### src/rtl/hazard_pkg.sv
// Shared encodings and stage payloads for the Tuse/Tnew hazard tracker.
package hazard_pkg;

  localparam int unsigned REG_W = 5;
  localparam int unsigned T_W   = 2;
  localparam int unsigned FWD_W = 2;

  typedef logic [REG_W-1:0] reg_idx_t;

  localparam logic [T_W-1:0] TUSE_D    = 2'd0;
  localparam logic [T_W-1:0] TUSE_E    = 2'd1;
  localparam logic [T_W-1:0] TUSE_M    = 2'd2;
  localparam logic [T_W-1:0] TUSE_NONE = 2'd3;

  localparam logic [T_W-1:0] TNEW_NONE = 2'd0;
  localparam logic [T_W-1:0] TNEW_E    = 2'd1;
  localparam logic [T_W-1:0] TNEW_M    = 2'd2;

  localparam logic [FWD_W-1:0] FWD_RF  = 2'd0;
  localparam logic [FWD_W-1:0] FWD_EX  = 2'd1;
  localparam logic [FWD_W-1:0] FWD_MEM = 2'd2;
  localparam logic [FWD_W-1:0] FWD_WB  = 2'd3;

  typedef struct packed {
    reg_idx_t       a1;
    reg_idx_t       a2;
    reg_idx_t       a3;
    logic [T_W-1:0] tnew;
  } ex_stage_t;

  typedef struct packed {
    reg_idx_t       a2;
    reg_idx_t       a3;
    logic [T_W-1:0] tnew;
  } mem_stage_t;

  // Remaining cycles until the result exists, one stage further down.
  function automatic logic [T_W-1:0] tnew_step(input logic [T_W-1:0] t);
    return (t == TNEW_NONE) ? TNEW_NONE : T_W'(t - 1'b1);
  endfunction

endpackage

### src/rtl/hazard_cmp.sv
// One operand vs. the producer stages: stall request and nearest-stage forward select.
module hazard_cmp
  import hazard_pkg::*;
(
  input  logic [REG_W-1:0] a,
  input  logic [T_W-1:0]   tuse,
  input  logic [REG_W-1:0] a3_e,
  input  logic [T_W-1:0]   tnew_e,
  input  logic [REG_W-1:0] a3_m,
  input  logic [T_W-1:0]   tnew_m,
  input  logic [REG_W-1:0] a3_w,
  output logic             stall_c,
  output logic [FWD_W-1:0] fwd_sel_c
);

  always_comb begin
    stall_c   = 1'b0;
    fwd_sel_c = FWD_RF;
    if (a != '0) begin
      if (tuse != TUSE_NONE) begin
        stall_c = ((a3_e == a) && (tnew_e > tuse)) ||
                  ((a3_m == a) && (tnew_m > tuse));
      end
      if ((a3_e == a) && (tnew_e == TNEW_NONE)) begin
        fwd_sel_c = FWD_EX;
      end else if ((a3_m == a) && (tnew_m == TNEW_NONE)) begin
        fwd_sel_c = FWD_MEM;
      end else if (a3_w == a) begin
        fwd_sel_c = FWD_WB;
      end
    end
  end

endmodule

### src/rtl/hazard_tracker.sv
// Tracks the hazard descriptor through EX/MEM/WB and derives ID stall plus
// forwarding selects for ID, EX and MEM consumers.
module hazard_tracker
  import hazard_pkg::*;
#(
  parameter int unsigned CNT_W = 32
) (
  input  logic             clk,
  input  logic             reset_n,
  input  logic [REG_W-1:0] id_a1,
  input  logic [REG_W-1:0] id_a2,
  input  logic [T_W-1:0]   id_a1_use,
  input  logic [T_W-1:0]   id_a2_use,
  input  logic [REG_W-1:0] id_a3,
  input  logic [T_W-1:0]   id_tnew,
  output logic             stall,
  output logic [FWD_W-1:0] fwd_id_rs,
  output logic [FWD_W-1:0] fwd_id_rt,
  output logic [FWD_W-1:0] fwd_ex_rs,
  output logic [FWD_W-1:0] fwd_ex_rt,
  output logic             fwd_mem_rt,
  output logic [CNT_W-1:0] stall_cnt
);

  ex_stage_t        ex_q;
  mem_stage_t       mem_q;
  reg_idx_t         a3_w_q;
  logic [CNT_W-1:0] cnt_q;

  logic stall_rs, stall_rt, stall_ex_rs, stall_ex_rt;

  hazard_cmp u_id_rs (
    .a(id_a1), .tuse(id_a1_use),
    .a3_e(ex_q.a3), .tnew_e(ex_q.tnew),
    .a3_m(mem_q.a3), .tnew_m(mem_q.tnew), .a3_w(a3_w_q),
    .stall_c(stall_rs), .fwd_sel_c(fwd_id_rs)
  );

  hazard_cmp u_id_rt (
    .a(id_a2), .tuse(id_a2_use),
    .a3_e(ex_q.a3), .tnew_e(ex_q.tnew),
    .a3_m(mem_q.a3), .tnew_m(mem_q.tnew), .a3_w(a3_w_q),
    .stall_c(stall_rt), .fwd_sel_c(fwd_id_rt)
  );

  // EX consumers only see MEM/WB producers; Tuse=NONE makes their stall constant 0.
  hazard_cmp u_ex_rs (
    .a(ex_q.a1), .tuse(TUSE_NONE),
    .a3_e('0), .tnew_e(TNEW_NONE),
    .a3_m(mem_q.a3), .tnew_m(mem_q.tnew), .a3_w(a3_w_q),
    .stall_c(stall_ex_rs), .fwd_sel_c(fwd_ex_rs)
  );

  hazard_cmp u_ex_rt (
    .a(ex_q.a2), .tuse(TUSE_NONE),
    .a3_e('0), .tnew_e(TNEW_NONE),
    .a3_m(mem_q.a3), .tnew_m(mem_q.tnew), .a3_w(a3_w_q),
    .stall_c(stall_ex_rt), .fwd_sel_c(fwd_ex_rt)
  );

  assign stall      = stall_rs | stall_rt | stall_ex_rs | stall_ex_rt;
  assign fwd_mem_rt = (mem_q.a2 != '0) && (a3_w_q == mem_q.a2);
  assign stall_cnt  = cnt_q;

  // Stage tracking registers; a stall injects a bubble into EX only.
  always_ff @(posedge clk or negedge reset_n) begin
    if (!reset_n) begin
      ex_q   <= '0;
      mem_q  <= '0;
      a3_w_q <= '0;
      cnt_q  <= '0;
    end else begin
      if (stall) begin
        ex_q <= '0;
      end else begin
        ex_q <= ex_stage_t'{a1: id_a1, a2: id_a2, a3: id_a3, tnew: id_tnew};
      end
      mem_q  <= mem_stage_t'{a2: ex_q.a2, a3: ex_q.a3, tnew: tnew_step(ex_q.tnew)};
      a3_w_q <= mem_q.a3;
      if (stall && (cnt_q != '1)) begin
        cnt_q <= cnt_q + CNT_W'(1);
      end
    end
  end

endmodule

### config.mk
export PLATFORM = asap7
export DESIGN_NAME = hazard_tracker
export DESIGN_NICKNAME = d
export VERILOG_FILES = /design/src/rtl/hazard_pkg.sv /design/src/rtl/hazard_cmp.sv /design/src/rtl/hazard_tracker.sv
export SDC_FILE = /design/constraint.sdc
export NUM_CORES = 1
export LEC_CHECK = 0
export ABC_AREA = 1
export BUFFER_PORTS_ARGS = -buffer_cell BUFx2_ASAP7_75t_R
export CAP_MARGIN = 20
export CORE_MARGIN = 2.5
export CORE_UTILIZATION = 30
export CORNER = WC
export DETAILED_ROUTE_END_ITERATION = 12
export MAX_ROUTING_LAYER = M5
export PLACE_DENSITY = 0.58
export SYNTH_ARGS = -nofsm -noshare
export SYNTH_HDL_FRONTEND = slang
export SYNTH_HIERARCHICAL = 1
export SYNTH_MINIMUM_KEEP_SIZE = 0
export SYNTH_SLANG_ARGS = --single-unit
### constraint.sdc
# times in ps, capacitances in fF
create_clock -name clk -period 1460 [get_ports clk]
set_input_delay 0 -clock clk [delete_from_list [all_inputs] [get_ports clk]]
set_output_delay 0 -clock clk [all_outputs]
set_load 10 [all_outputs]
### asap7_excerpts/config.mk
# Some lines of asap7/config.mk
# The design's config.mk overrides what is set with ?=.
export DONT_USE_CELLS          = *x1p*_ASAP7* *xp*_ASAP7*
export DONT_USE_CELLS          += SDF* ICG*
export IO_PLACER_H             ?= M4
export IO_PLACER_V             ?= M5
export MIN_ROUTING_LAYER       ?= M2
export MIN_CLK_ROUTING_LAYER   ?= M4
export MAX_ROUTING_LAYER       ?= M7
### asap7_excerpts/tech.lef
# Some lines of asap7/lef/asap7_tech_1x_201209.lef
LAYER M1
  TYPE ROUTING ;
  DIRECTION VERTICAL ;
  PITCH 0.036 ;
  WIDTH 0.018 ;
END M1
LAYER M2
  TYPE ROUTING ;
  DIRECTION HORIZONTAL ;
  WIDTH 0.018 ;
  PITCH 0.045 0.036 ;
END M2
LAYER M3
  TYPE ROUTING ;
  DIRECTION VERTICAL ;
  PITCH 0.036 ;
  WIDTH 0.018 ;
END M3
LAYER M4
  TYPE ROUTING ;
  DIRECTION HORIZONTAL ;
  PITCH 0.048 ;
  WIDTH 0.024 ;
END M4
LAYER M5
  TYPE ROUTING ;
  DIRECTION VERTICAL ;
  PITCH 0.048 ;
  WIDTH 0.024 ;
END M5
LAYER M6
  TYPE ROUTING ;
  DIRECTION HORIZONTAL ;
  PITCH 0.064 ;
  WIDTH 0.032 ;
END M6
LAYER M7
  TYPE ROUTING ;
  DIRECTION VERTICAL ;
  PITCH 0.064 ;
  WIDTH 0.032 ;
  TYPE ROUTING ;
  DIRECTION VERTICAL ;
END M7
# Some lines of asap7/lef/asap7sc7p5t_28_R_1x_220121a.lef
SITE asap7sc7p5t
  CLASS CORE ;
  SIZE 0.054 BY 0.270 ;
END asap7sc7p5t
### asap7_excerpts/setRC.tcl
# Some lines of asap7/setRC.tcl
# kohm/um and fF/um, for estimates until the routed wires are extracted.
set_layer_rc -layer M2 -resistance 4.62311E-02 -capacitance 1.84542E-01
set_layer_rc -layer M3 -resistance 3.63251E-02 -capacitance 1.53955E-01
set_layer_rc -layer M4 -resistance 2.03083E-02 -capacitance 1.89434E-01
set_layer_rc -layer M5 -resistance 1.93005E-02 -capacitance 1.71593E-01
set_layer_rc -layer M6 -resistance 1.18619E-02 -capacitance 1.76146E-01
set_layer_rc -layer M7 -resistance 1.25311E-02 -capacitance 1.47030E-01
set_wire_rc -signal -resistance 3.23151E-02 -capacitance 1.73323E-01
set_wire_rc -clock -resistance 5.13971E-02 -capacitance 1.44549E-01
### asap7_excerpts/cells.lib
/* An excerpt, not the whole library; the values are those that the flow read. Cells: for some kinds
   of gate, the type with the most total area after synthesis of run 1. Some cells of the worst
   setup path after layout of run 1 are included. Some of that path's arcs have their delay table,
   in full. Further tables are examples, with their first few index points only. Units and nominal
   conditions, the same in each file, are given once. Other cells, attributes and tables are
   omitted. */
/* asap7/lib/NLDM/asap7sc7p5t_INVBUF_RVT_SS_nldm_220122.lib.gz */
library (asap7sc7p5t_INVBUF_RVT_SS_nldm_211120) {
  delay_model : table_lookup;
  capacitive_load_unit (1,ff);
  leakage_power_unit : "1pW";
  time_unit : "1ps";
  voltage_unit : "1V";
  input_threshold_pct_fall : 50;
  input_threshold_pct_rise : 50;
  nom_temperature : 100;
  nom_voltage : 0.63;
  output_threshold_pct_fall : 50;
  output_threshold_pct_rise : 50;
  slew_lower_threshold_pct_fall : 10;
  slew_lower_threshold_pct_rise : 10;
  slew_upper_threshold_pct_fall : 90;
  slew_upper_threshold_pct_rise : 90;
  operating_conditions (PVT_0P63V_100C) {
    process : 1;
    temperature : 100;
    voltage : 0.63;
  }
  lu_table_template (delay_template_7x7_x1) {
    variable_1 : input_net_transition;
    variable_2 : total_output_net_capacitance;
  }
  cell (BUFx2_ASAP7_75t_R) {
    area : 0.0729;
    pin (Y) {
      direction : output;
      function : "A";
      max_capacitance : 92.16;
      timing () {
        related_pin : "A";
        timing_sense : positive_unate;
        timing_type : combinational;
        cell_fall (delay_template_7x7_x1) {
          index_1 ("5, 10, 20, 40, 80, 160, 320");
          index_2 ("1.44, 2.88, 5.76, 11.52, 23.04, 46.08, 92.16");
          values ( \
            "27.6902, 32.3373, 40.2369, 54.6986, 82.7959, 138.678, 250.223", \
            "29.3422, 33.9744, 41.8852, 56.3616, 84.4575, 140.361, 251.908", \
            "32.9584, 37.607, 45.5072, 60.0092, 88.1342, 144.035, 255.588", \
            "39.9892, 44.6455, 52.5143, 66.8659, 94.9252, 150.788, 262.339", \
            "51.0861, 56.051, 64.2226, 78.8034, 106.827, 162.144, 273.686", \
            "65.5947, 71.0918, 79.6918, 94.6481, 122.853, 178.479, 288.892", \
            "84.2326, 90.3932, 99.7744, 115.247, 143.56, 199.475, 310.949" \
          );
        }
      }
    }
    pin (A) {
      direction : input;
      capacitance : 0.5065;
    }
  }
}
/* asap7/lib/NLDM/asap7sc7p5t_SEQ_RVT_SS_nldm_220123.lib */
library (asap7sc7p5t_SEQ_RVT_SS_nldm_220123) {
  power_lut_template (passive_power_template_7x1) {
    variable_1 : input_transition_time;
  }
  cell (DFFASRHQNx1_ASAP7_75t_R) {
    area : 0.37908;
    leakage_power () {
      value : 4004.39;
    }
    pin (QN) {
      direction : output;
      function : "IQN";
      max_capacitance : 46.08;
    }
    pin (CLK) {
      direction : input;
      capacitance : 0.433982;
      internal_power () {
        when : "(!D * !RESETN * !SETN * !QN)";
        rise_power (passive_power_template_7x1) {
          index_1 ("5, 10");
          values ( \
            "0.212268, 0.210696" \
          );
        }
      }
    }
    pin (D) {
      direction : input;
      capacitance : 0.527811;
    }
    pin (RESETN) {
      direction : input;
      capacitance : 0.704025;
    }
    pin (SETN) {
      direction : input;
      capacitance : 1.02641;
    }
    ff (IQN,IQNN) {
      clear : "!SETN";
      clocked_on : "CLK";
      next_state : "!D";
      preset : "!RESETN";
    }
  }
}
/* asap7/lib/NLDM/asap7sc7p5t_SIMPLE_RVT_SS_nldm_211120.lib.gz */
library (asap7sc7p5t_SIMPLE_RVT_SS_nldm_211120) {
  lu_table_template (delay_template_7x7_x1) {
    variable_1 : input_net_transition;
    variable_2 : total_output_net_capacitance;
  }
  cell (NAND2x1_ASAP7_75t_R) {
    area : 0.08748;
    leakage_power () {
      value : 1019.9;
    }
    pin (Y) {
      direction : output;
      function : "(!A) + (!B)";
      max_capacitance : 46.08;
      timing () {
        related_pin : "B";
        timing_sense : negative_unate;
        timing_type : combinational;
        cell_fall (delay_template_7x7_x1) {
          index_1 ("5, 10, 20, 40, 80, 160, 320");
          index_2 ("0.72, 1.44, 2.88, 5.76, 11.52, 23.04, 46.08");
          values ( \
            "9.04854, 12.295, 18.7377, 31.3295, 56.5121, 106.926, 207.685", \
            "10.6959, 13.9157, 20.2713, 32.9274, 58.1465, 108.504, 209.284", \
            "13.6523, 17.3212, 23.6727, 36.3268, 61.5266, 111.892, 212.49", \
            "17.6222, 22.6604, 30.5918, 43.5317, 68.4885, 118.522, 219.377", \
            "22.5577, 29.4689, 40.4363, 56.6554, 82.4762, 132.469, 232.882", \
            "28.3729, 38.0318, 53.0942, 75.6394, 108.877, 159.779, 261.03", \
            "34.65, 47.8183, 68.7592, 99.8869, 144.873, 213.552, 318.866" \
          );
        }
      }
    }
    pin (A) {
      direction : input;
      capacitance : 0.924899;
    }
    pin (B) {
      direction : input;
      capacitance : 0.924444;
    }
  }
  cell (NOR2x1_ASAP7_75t_R) {
    area : 0.08748;
    leakage_power () {
      value : 1352.53;
    }
    pin (Y) {
      direction : output;
      function : "(!A * !B)";
      max_capacitance : 46.08;
    }
    pin (A) {
      direction : input;
      capacitance : 0.940205;
    }
    pin (B) {
      direction : input;
      capacitance : 0.955654;
    }
  }
  cell (XOR2x2_ASAP7_75t_R) {
    area : 0.16038;
    leakage_power () {
      value : 3291.53;
    }
    pin (Y) {
      direction : output;
      function : "(A * !B) + (!A * B)";
      max_capacitance : 92.16;
    }
    pin (A) {
      direction : input;
      capacitance : 0.847255;
    }
    pin (B) {
      direction : input;
      capacitance : 0.901156;
    }
  }
}
; ---- Use of the excerpt's cells after synthesis of run 1
[synth_cell_usage]
columns = lib_cell, n, area_um2
row1 = DFFASRHQNx1, 66, 25.019
row2 = XOR2x2, 47, 7.538
row3 = NOR2x1, 86, 7.523
row4 = NAND2x1, 70, 6.124
row5 = BUFx2, 2, 0.146
row6 = types not in the excerpt (25), 319, 33.126
row7 = all cells, 590, 79.476

; ---- Cell delays on the worst setup path of the routed design of run 1
; Loads are pin plus wire capacitance. Wire resistance can move a delay away from a plain table lookup.
[layout_path_start]
path_kind = reg-to-reg
launch_clock_arrival_ps = 92.3
[layout_path_arcs]
columns = lib_cell, pins, edges, wire_delay_in_ps, input_transition_ps, load_cap_fF, arc_delay_ps
row1 = DFFASRHQNx1, CLK->QN, rise->fall, 0.0, 35.4, 0.69, 90.8
row2 = INVx1, A->Y, fall->rise, 0.1, 33.9, 4.93, 47.3
row3 = XOR2x2, B->Y, rise->fall, 0.4, 78.5, 1.89, 55.4
row4 = NOR2x2, A->Y, fall->rise, 0.1, 21.7, 2.24, 21.1
row5 = AND3x2, A->Y, rise->rise, 0.3, 25.4, 2.03, 47.7
row6 = NAND2x1, B->Y, rise->fall, 0.1, 26.9, 1.06, 17.0
row7 = AOI21x1, A2->Y, fall->rise, 0.1, 18.4, 1.14, 21.1
row8 = NOR2x1, B->Y, rise->fall, 0.1, 35.0, 14.44, 85.9
row9 = NAND2x1, A->Y, fall->rise, 4.2, 163.7, 11.44, 142.8
row10 = OAI21x1, B->Y, rise->fall, 2.3, 198.6, 0.58, 38.6
row11 = BUFx2, A->Y, fall->fall, 0.0, 44.7, 21.48, 87.2
row12 = XOR2x2, A->Y, fall->rise, 3.3, 126.6, 0.70, 71.8
[layout_path_end]
arrival_time_ps = 830.0
required_time_ps = 1526.3
setup_slack_ps = 696.3

==> results.tsv, run 1 <==
metric	value	unit
cts_tree	done	
dr_total_vias	5286	
p_leak	955	nW
synth_common_cells	97 x INVx1, 86 x NOR2x1, 70 x NAND2x1, 66 x DFFASRHQNx1, 47 x XOR2x2	
skew	7.59	ps
place_area	90.8	um2
final_area	95.9	um2
io_pins	65	
finalCriticalPeriod	764	ps
wl_per_cell	1.89	um
fin_ws	696	ps
postCtsResizedCells	0	
worstPathRequired	1526	ps
start_util	0.308	
rrSetupSlack	696	ps
yosys.cell_types.count	30	
ctsHoldBuffers	47	
crit_path_start_kind	flip-flop	
min_to	ex_q[13]	
drive_gt1_frac	0.336	
hold_class	in -> reg	
hold_path_startpoint	id_a1[1]	
fp.dieH	21.3	um
die_area	453	um2
clockBufferDepth	2	
syn_area_per_cell	0.135	um2
yosysTopAreaCell	DFFASRHQNx1	
ys.warnings.count	36	
antenna_cells	0	
rsz0062_at_grt	false	
vias_per_cell	5.74	
grt_start_max_net_pins	34	
synth.most_common_cell	INVx1	
core.rowCount	59	
clkLatencyLatePin	93	ps
gp_congestion	0.595	
critPathArrivalTime	830	ps
pwr_density_cell	1420	nW/um2
n_fill_cell	1347	
synthArstFlopShare	1.00	
cap_violations	0	
dp_hpwl	1.41	mm
gr-total-overflow	0	
yosys_register_bits	66	
portBuffers	64	
grt_pass1_wl	2.70	mm
synthFlopType	DFFASRHQNx1	
ir_worst_vdd	456	uV
critical_path_class	reg -> reg	
cts_setup_buffers	0	
cp-end-kind	flip-flop	
r2r-end	stall_cnt[0]	
maxSlewHeadroom	0.270	
h-tree-depth	3	
dp_cells	857	
grt_pass1_vias	5079	
core_region_area	258	um2
hold_viol	0	
r2r_start	mem_q[6]	
total_power	0.136	mW
cts_sinks	66	
dr.pass1.iters	4	
netlist_top_cells_area	DFFASRHQNx1 31%, XOR2x2 9.5%, NOR2x1 9.5%	
pre_cts_ws	702	ps
fin_setup_tns	0	ps
drc	0	
status	complete, no violations	
cts_root_buffer	BUFx4	
yosys.area.top_type_share	0.315	
grt_use_total	0.0614	
yosysSeqAreaShare	0.315	
ff2ff_path_depth	11	
max_freq	1310	MHz
area_growth	20.6	%
numCtsBuffers	9	
fin_util	0.372	
worstPathMaxFanout	19	
holdWs	3.36	ps
nets	822	
syn_area	79.5	um2
slew_violations	0	
setup_viol	0	
dieWidth	21.3	um
dr.first_iter.drc_count	64	
syn_inst	590	
path_clk_slew	35	ps
routed_wl	1.75	mm
final_cells	921	
route.antenna.remaining_nets	0	
tightest_slew	234	ps
min_path_cells	4	
finalCritPeriodShare	0.523	
[state kept, by name, indices dropped and copies added (netlist names)]
| register | flops |
|---|---|
| a3_w_q | 5 |
| ex_q | 17 |
| mem_q | 12 |
| stall_cnt | 32 |
[worst max-delay path, cell delays in order, from the launching register on]
cell and delay [ps]:
DFFASRHQNx1 91, INVx1 47, XOR2x2 55, NOR2x2 21, AND3x2 48, NAND2x1 17, AOI21x1 21, NOR2x1 86
NAND2x1 143, OAI21x1 39, BUFx2 87, XOR2x2 72
[cell usage in the layout (no fill, tap or decap), types with 18 or more instances in the layout]
cell | netlist | layout
BUFx2 | 2 | 115
INVx1 | 97 | 97
NOR2x1 | 86 | 86
TIEHIx1 | 1 | 72
NAND2x1 | 70 | 70
DFFASRHQNx1 | 66 | 66
XOR2x2 | 47 | 47
AND3x1 | 26 | 26
AOI21x1 | 26 | 26
NOR2x2 | 23 | 23
XNOR2x2 | 22 | 22
NAND3x1 | 21 | 21
OAI21x1 | 19 | 19
TIELOx1 | 1 | 18
[worst max-delay path by stage]
stage / startpoint / endpoint / slack [ps] / cells past startpoint
6_report: mem_q[6] / stall_cnt[0] / 696 / 11
5_1_grt: mem_q[6] / stall_cnt[0] / 666 / 11
4_1_cts: mem_q[3] / stall_cnt[0] / 697 / 11
3_5_place_dp: mem_q[3] / stall_cnt[0] / 702 / 11
3_3_place_gp: mem_q[3] / stall_cnt[0] / 707 / 11
2_1_floorplan: mem_q[3] / stall_cnt[14] / 855 / 12
[final cells by class]
cell class,count,area (um2),share of cell area
Timing Repair Buffer,115,8.40,0.0876
Sequential cell,66,25.0,0.261
Clock buffer,11,1.17,0.0122
Tap cell,118,3.44,0.0359
Inverter,103,4.59,0.0479
Tie cell,90,3.94,0.0411
Multi-Input combinational cell,414,49.0,0.511
Clock inverter,4,0.335,0.00350
[cell families (layout without fill, tap and decap cells)]
logic type | count (synthesis) | count (layout) | synth area share
AO/OA/AOI/OAI | 52 | 52 | 0.0756
XOR/XNOR | 81 | 81 | 0.166
adder cells (fa/ha/maj) | 8 | 8 | 0.0132
buffers and inverters | 108 | 233 | 0.0677
flip-flops | 66 | 66 | 0.315
other | 2 | 90 | 0.00110
AND/OR/NAND/NOR | 273 | 273 | 0.362
[layer usage]
| layer | global-route usage | vias up | wire length (um) |
|---|---|---|---|
| M2 | 0.0971 | 2908 | 660 |
| M7 | - | - | 0 |
| M4 | 0.0201 | 47 | 157 |
| M6 | - | 0 | 0 |
| M5 | 0.0120 | 0 | 54 |
| M3 | 0.0992 | 218 | 873 |
| M1 | - | 2113 | - |
[report_power, final]
part           internal, mW  total (mW)  switching [mW]
clock                0.0120      0.0278          0.0157
sequential           0.0381      0.0430         0.00472
combinational        0.0242      0.0650          0.0399
total                0.0744       0.136          0.0604
(Power assumes the default switching activity.)
==> run 2: changes to the inputs <==
clock period = 730 ps   (was 1460 ps; I/O delays follow)
==> run 2 against run 1 <==
Net effect:
- total power grew 100%
- global-route usage is essentially flat
- non-clock buffer count grew 13
- hold slack improved by 1.4 ps
- sequential share of layout area down 0.31 points
- flip-flop and latch count did not move
- count of clock-buffer cells in the layout stayed put
- highest routed layer unchanged
==> results.tsv, run 2 (synthesis gave the netlist of run 1 again) <==
metric	value	unit	change
status	complete, no violations		
fp.dieH	21.3	um	unchanged
final_cells	935		+1.5%
fin_util	0.376		+0.00452
setup_viol	0		unchanged
core.rowCount	59		unchanged
start_util	0.308		unchanged
startpoint	mem_q[6]		
ff2ff_path_depth	12		+1
grt_pass1_wl	2.71	mm	+0.30%
h-tree-depth	3		unchanged
cap_violations	0		unchanged
critPathArrivalTime	635	ps	-195 ps
die_area	453	um2	unchanged
io_pins	65		unchanged
place_area	91.0	um2	+0.16%
p_leak	974	nW	+2.0%
cts_setup_buffers	0		unchanged
clockBufferDepth	2		unchanged
n_fill_cell	1314		-2.4%
hold_viol	0		unchanged
drive_gt1_frac	0.348		+0.0114
cts_root_buffer	BUFx4		
routed_wl	1.75	mm	about the same
worstPathMaxFanout	7		-12
cp-end-kind	primary output		
dr.pass1.iters	4		unchanged
drc	0		unchanged
holdWs	4.78	ps	+1.42 ps
dp_hpwl	1.41	mm	-0.13%
fin_ws	95.0	ps	-601 ps
total_power	0.276	mW	+100%
largest_reg_flops	32		unchanged
vias_per_cell	5.70		-0.73%
dr_wl_m3	864	um	-1.0%
dp_cells	859		+0.23%
cts_sinks	66		unchanged
route.antenna.remaining_nets	0		unchanged
wl_m2	668	um	+1.2%
pre_cts_ws	111	ps	-592 ps
gp_congestion	0.601		+1.2%
rrSetupSlack	104	ps	-593 ps
grt_pass1_vias	4992		-1.7%
dieWidth	21.3	um	unchanged
wl_m4	150	um	-4.5%
antenna_cells	0		unchanged
max_freq	1570	MHz	
final_area	97.0	um2	+1.2%
dr.first_iter.drc_count	76		+19%
clkLatencyLatePin	95	ps	+2 ps
crit_path_start_kind	flip-flop		
worstPathRequired	730	ps	-796 ps
hold_class	in -> reg		
pwr_density_cell	2850	nW/um2	+100%
fin_setup_tns	0	ps	unchanged
final_cell_mix	127 x BUFx2, 97 x INVx1, 86 x NOR2x1, 72 x TIEHIx1, 70 x NAND2x1		
tightest_slew	176	ps	-57.7 ps
r2r-end	stall_cnt[19]		
numCtsBuffers	9		unchanged
critical_path_class	reg -> out		
dr_total_vias	5327		+0.78%
finalCriticalPeriod	635	ps	
nets	835		+1.6%
core_region_area	258	um2	unchanged
final_common_cell	BUFx2		
area_growth	22.1	%	
grt_use_total	0.0615		+0.0000917
slew_violations	0		unchanged
grt_start_max_net_pins	41		+21%
wl_per_cell	1.87	um	-1.4%
path_clk_slew	37	ps	+2 ps
r2r_start	mem_q[6]		
ir_worst_vdd	841	uV	+84%
skew	7.90	ps	+0.309 ps
cts_tree	done		
finalCritPeriodShare	0.870		
maxSlewHeadroom	0.450		+0.180
gr-total-overflow	0		unchanged
rsz0062_at_grt	false		
portBuffers	64		unchanged
crit_end	stall		
[run 2: routing by layer]
| layer | GRT usage | share of wire | up-vias |
|---|---|---|---|
| M6 | - | 0 | 0 |
| M7 | - | 0 | - |
| M1 | - | - | 2142 |
| M5 | 0.0117 | 0.036 | 0 |
| M2 | 0.0990 | 0.38 | 2956 |
| M3 | 0.0970 | 0.49 | 179 |
| M4 | 0.0216 | 0.086 | 50 |
[run 2: worst max-delay path, stage by stage (launching register included)]
cell	delay [ps]
DFFASRHQNx1	92
INVx1	48
XOR2x2	56
NOR2x2	21
AND3x2	48
NAND2x1	16
AOI21x1	23
NOR2x1	32
NAND2x1	65
BUFx2	67
BUFx2	68
[run 2: how the worst min path moves through the flow]
stage                     cells past startpoint  slack, ps         to  startpoint
after floorplan                               0        -28  a3_w_q[0]     reset_n
after global placement                        2         29    ex_q[2]    id_a3[0]
after detailed placement                      2         30    ex_q[4]    id_a3[2]
after CTS                                     5        0.2    ex_q[3]    id_a3[1]
after global routing                          5       -0.1    ex_q[0]  id_tnew[0]
final                                         5          5    ex_q[3]    id_a3[1]
[run 2: final cells by class]
type | count | area (um2) | area share
inverters | 103 | 4.59 | 0.0473
tie cells | 90 | 3.94 | 0.0406
well taps | 118 | 3.44 | 0.0355
flip-flops and latches | 66 | 25.0 | 0.258
clock inverters | 5 | 0.452 | 0.00466
multi-input cells | 414 | 49.0 | 0.505
repair buffers | 128 | 9.42 | 0.0971
clock buffers | 11 | 1.20 | 0.0123
[run 2: where the power goes]
part / total, mW / switching, mW / internal (mW)
clock network: 0.0597 / 0.0339 / 0.0258
registers: 0.0858 / 0.00954 / 0.0761
logic: 0.131 / 0.0803 / 0.0497
total: 0.276 / 0.124 / 0.152
[run 2: repair_timing]
item,4_1_cts,5_1_grt
setup endpoints to repair,0,0
hold buffers,56,4
hold endpoints to repair,57,8
==> run 3: changes to the inputs <==
ABC_AREA = not set   (was 1)
PLACE_DENSITY = 0.59   (was 0.58)
==> run 3 against run 2 <==
Net effect:
- flip-flop and latch count unchanged
- die area decreased by 17%
- count of clock-buffer cells in the layout increased by 2
- area after synthesis decreased by 21%
- critical endpoint is now stall_cnt[18]
==> results.tsv, run 3 <==
metric	value	unit	change
largest_reg_flops	32		unchanged
tightest_slew	186	ps	+9.77 ps
drc	0		unchanged
ir_worst_vdd	971	uV	+16%
fp.dieH	19.4	um	-8.6%
vias_per_cell	6.07		+6.6%
slew_violations	0		unchanged
grt_start_max_net_pins	38		-7.3%
critical_path_class	reg -> reg		
dp_hpwl	1.13	mm	-19%
portBuffers	64		unchanged
ctsHoldBuffers	47		-16%
grt_pass1_vias	4340		-13%
n_fill_cell	1022		-22%
rsz0062_at_grt	false		
cp-end-kind	flip-flop		
synth_common_cells	76 x XNOR2x2, 73 x INVx1, 66 x DFFASRHQNx1, 26 x AND2x2, 16 x NOR2x1		
yosys.area.top_type_share	0.400		+0.0851
path_clk_slew	33	ps	-4 ps
gr-total-overflow	0		unchanged
wl_per_cell	1.95	um	+4.6%
clockBufferDepth	2		unchanged
final_common_cell	BUFx2		
clkLatencyLatePin	92	ps	-2 ps
hold_class	in -> reg		
dr.pass1.iters	3		-1
syn_area_per_cell	0.149	um2	+10%
fin_util	0.390		+0.0136
final_cell_mix	115 x BUFx2, 76 x XNOR2x2, 73 x INVx1, 70 x TIEHIx1, 66 x DFFASRHQNx1		
cap_violations	0		unchanged
skew	6.97	ps	-0.934 ps
crit_path_start_kind	flip-flop		
core.rowCount	52		-12%
route.antenna.remaining_nets	0		unchanged
io_pins	65		unchanged
syn_area	62.6	um2	-21%
critPathArrivalTime	703	ps	+68 ps
hold_viol	0		unchanged
synthArstFlopShare	1.00		unchanged
synth.most_common_cell	XNOR2x2		
status	complete, no violations		
pwr_density_cell	2830	nW/um2	-0.49%
yosys_register_bits	66		unchanged
drive_gt1_frac	0.428		+0.0803
setup_viol	0		unchanged
finalCritPeriodShare	0.874		+0.00405
cts_sinks	66		unchanged
routed_wl	1.44	mm	-18%
cts_tree	done		
yosysTopAreaCell	DFFASRHQNx1		
maxSlewHeadroom	0.420		-0.0305
worstPathMaxFanout	13		+6
nets	649		-22%
ys.warnings.count	36		unchanged
finalCriticalPeriod	638	ps	+2.96 ps
core_region_area	202	um2	-22%
holdWs	5.60	ps	+0.829 ps
cts_root_buffer	BUFx4		
dr.first_iter.drc_count	124		+63%
dieWidth	19.4	um	-8.6%
synthFlopType	DFFASRHQNx1		
yosysSeqAreaShare	0.400		+0.0851
antenna_cells	0		unchanged
max_freq	1570	MHz	-0.46%
p_leak	770	nW	-21%
total_power	0.223	mW	-19%
dr_total_vias	4465		-16%
die_area	378	um2	-17%
fin_setup_tns	0	ps	unchanged
syn_inst	421		-29%
worstPathRequired	795	ps	+65 ps
grt_use_total	0.0601		-0.00145
netlist_top_cells_area	DFFASRHQNx1 40%, XNOR2x2 19%, INVx1 5.1%		
yosys.cell_types.count	39		+30%
start_util	0.310		+0.00226
area_growth	25.6	%	
h-tree-depth	3		unchanged
grt_pass1_wl	2.27	mm	-16%
cts_setup_buffers	0		unchanged
gp_congestion	0.584		-3.0%
numCtsBuffers	9		unchanged
[run 3: final timing paths]
path	startpoint	end	slack, ps	cells past startpoint
worst max-delay path	mem_q[6]	stall_cnt[18]	92	10
worst min-delay path	id_a1[4]	ex_q[16]	6	4
worst max register to register	mem_q[6]	stall_cnt[18]	92	10
worst min register to register	ex_q[3]	mem_q[3]	74	1
max in group asynchronous	reset_n	a3_w_q[0]	649	5
min in group asynchronous	reset_n	stall_cnt[18]	21	6
[run 3: cell type report]
| type | count | area [um2] | area share |
|---|---|---|---|
| Sequential cell | 66 | 25.0 | 0.318 |
| Tap cell | 104 | 3.03 | 0.0386 |
| Multi-Input combinational cell | 269 | 33.1 | 0.421 |
| Timing Repair Buffer | 115 | 8.47 | 0.108 |
| Inverter | 75 | 3.31 | 0.0421 |
| Clock inverter | 3 | 0.248 | 0.00315 |
| Tie cell | 90 | 3.94 | 0.0501 |
| Clock buffer | 13 | 1.47 | 0.0187 |
[run 3: metrics by stage]
step | worst slack, ps | std cells | area, um2
after floorplan | 82.6 | 509 | 66.4
after global placement | 108 | 670 | 73.2
after detailed placement | 99.2 | 670 | 73.2
after CTS | 94.3 | 733 | 78.4
after global routing | 72.1 | 735 | 78.6
final | 92.0 | 735 | 78.6
[run 3: report_power, final]
| group | leakage [nW] | total, mW | switching [mW] | internal [mW] |
|---|---|---|---|---|
| Sequential | 162 | 0.0806 | 0.00601 | 0.0744 |
| Clock | 29.1 | 0.0602 | 0.0303 | 0.0298 |
| Combinational | 578 | 0.0819 | 0.0436 | 0.0378 |
[run 3: cells by family after synthesis]
kind of cell               count (synthesis)  synth area share
other                                      2           0.00140
xor gates and xnor gates                  81             0.209
AOI/OAI and AO/OA                         36            0.0646
DFF                                       66             0.400
adders and majority gates                  4           0.00839
buffers and inverters                     84            0.0697
and+or+nand+nor                          148             0.247
[run 3: critical path, stage by stage (launching register included)]
cell         delay, ps
DFFASRHQNx1         90
INVx1               47
XNOR2x2             50
AND5x1              72
AO32x1              48
NOR3x1              29
INVx2               29
AND4x2              53
OA31x2              81
AND4x2              71
XNOR2x2             38
[run 3: layer usage]
metal  global-route usage  part of all wire  wire (um)  up-vias
M4                 0.0257              0.11        163       44
M5                 0.0140             0.039         56        0
M7                      -                 0          0        -
M6                      -                 0          0        0
M3                 0.0945              0.49        707      215
M1                      -                 -          -     1725
M2                 0.0904              0.35        507     2481
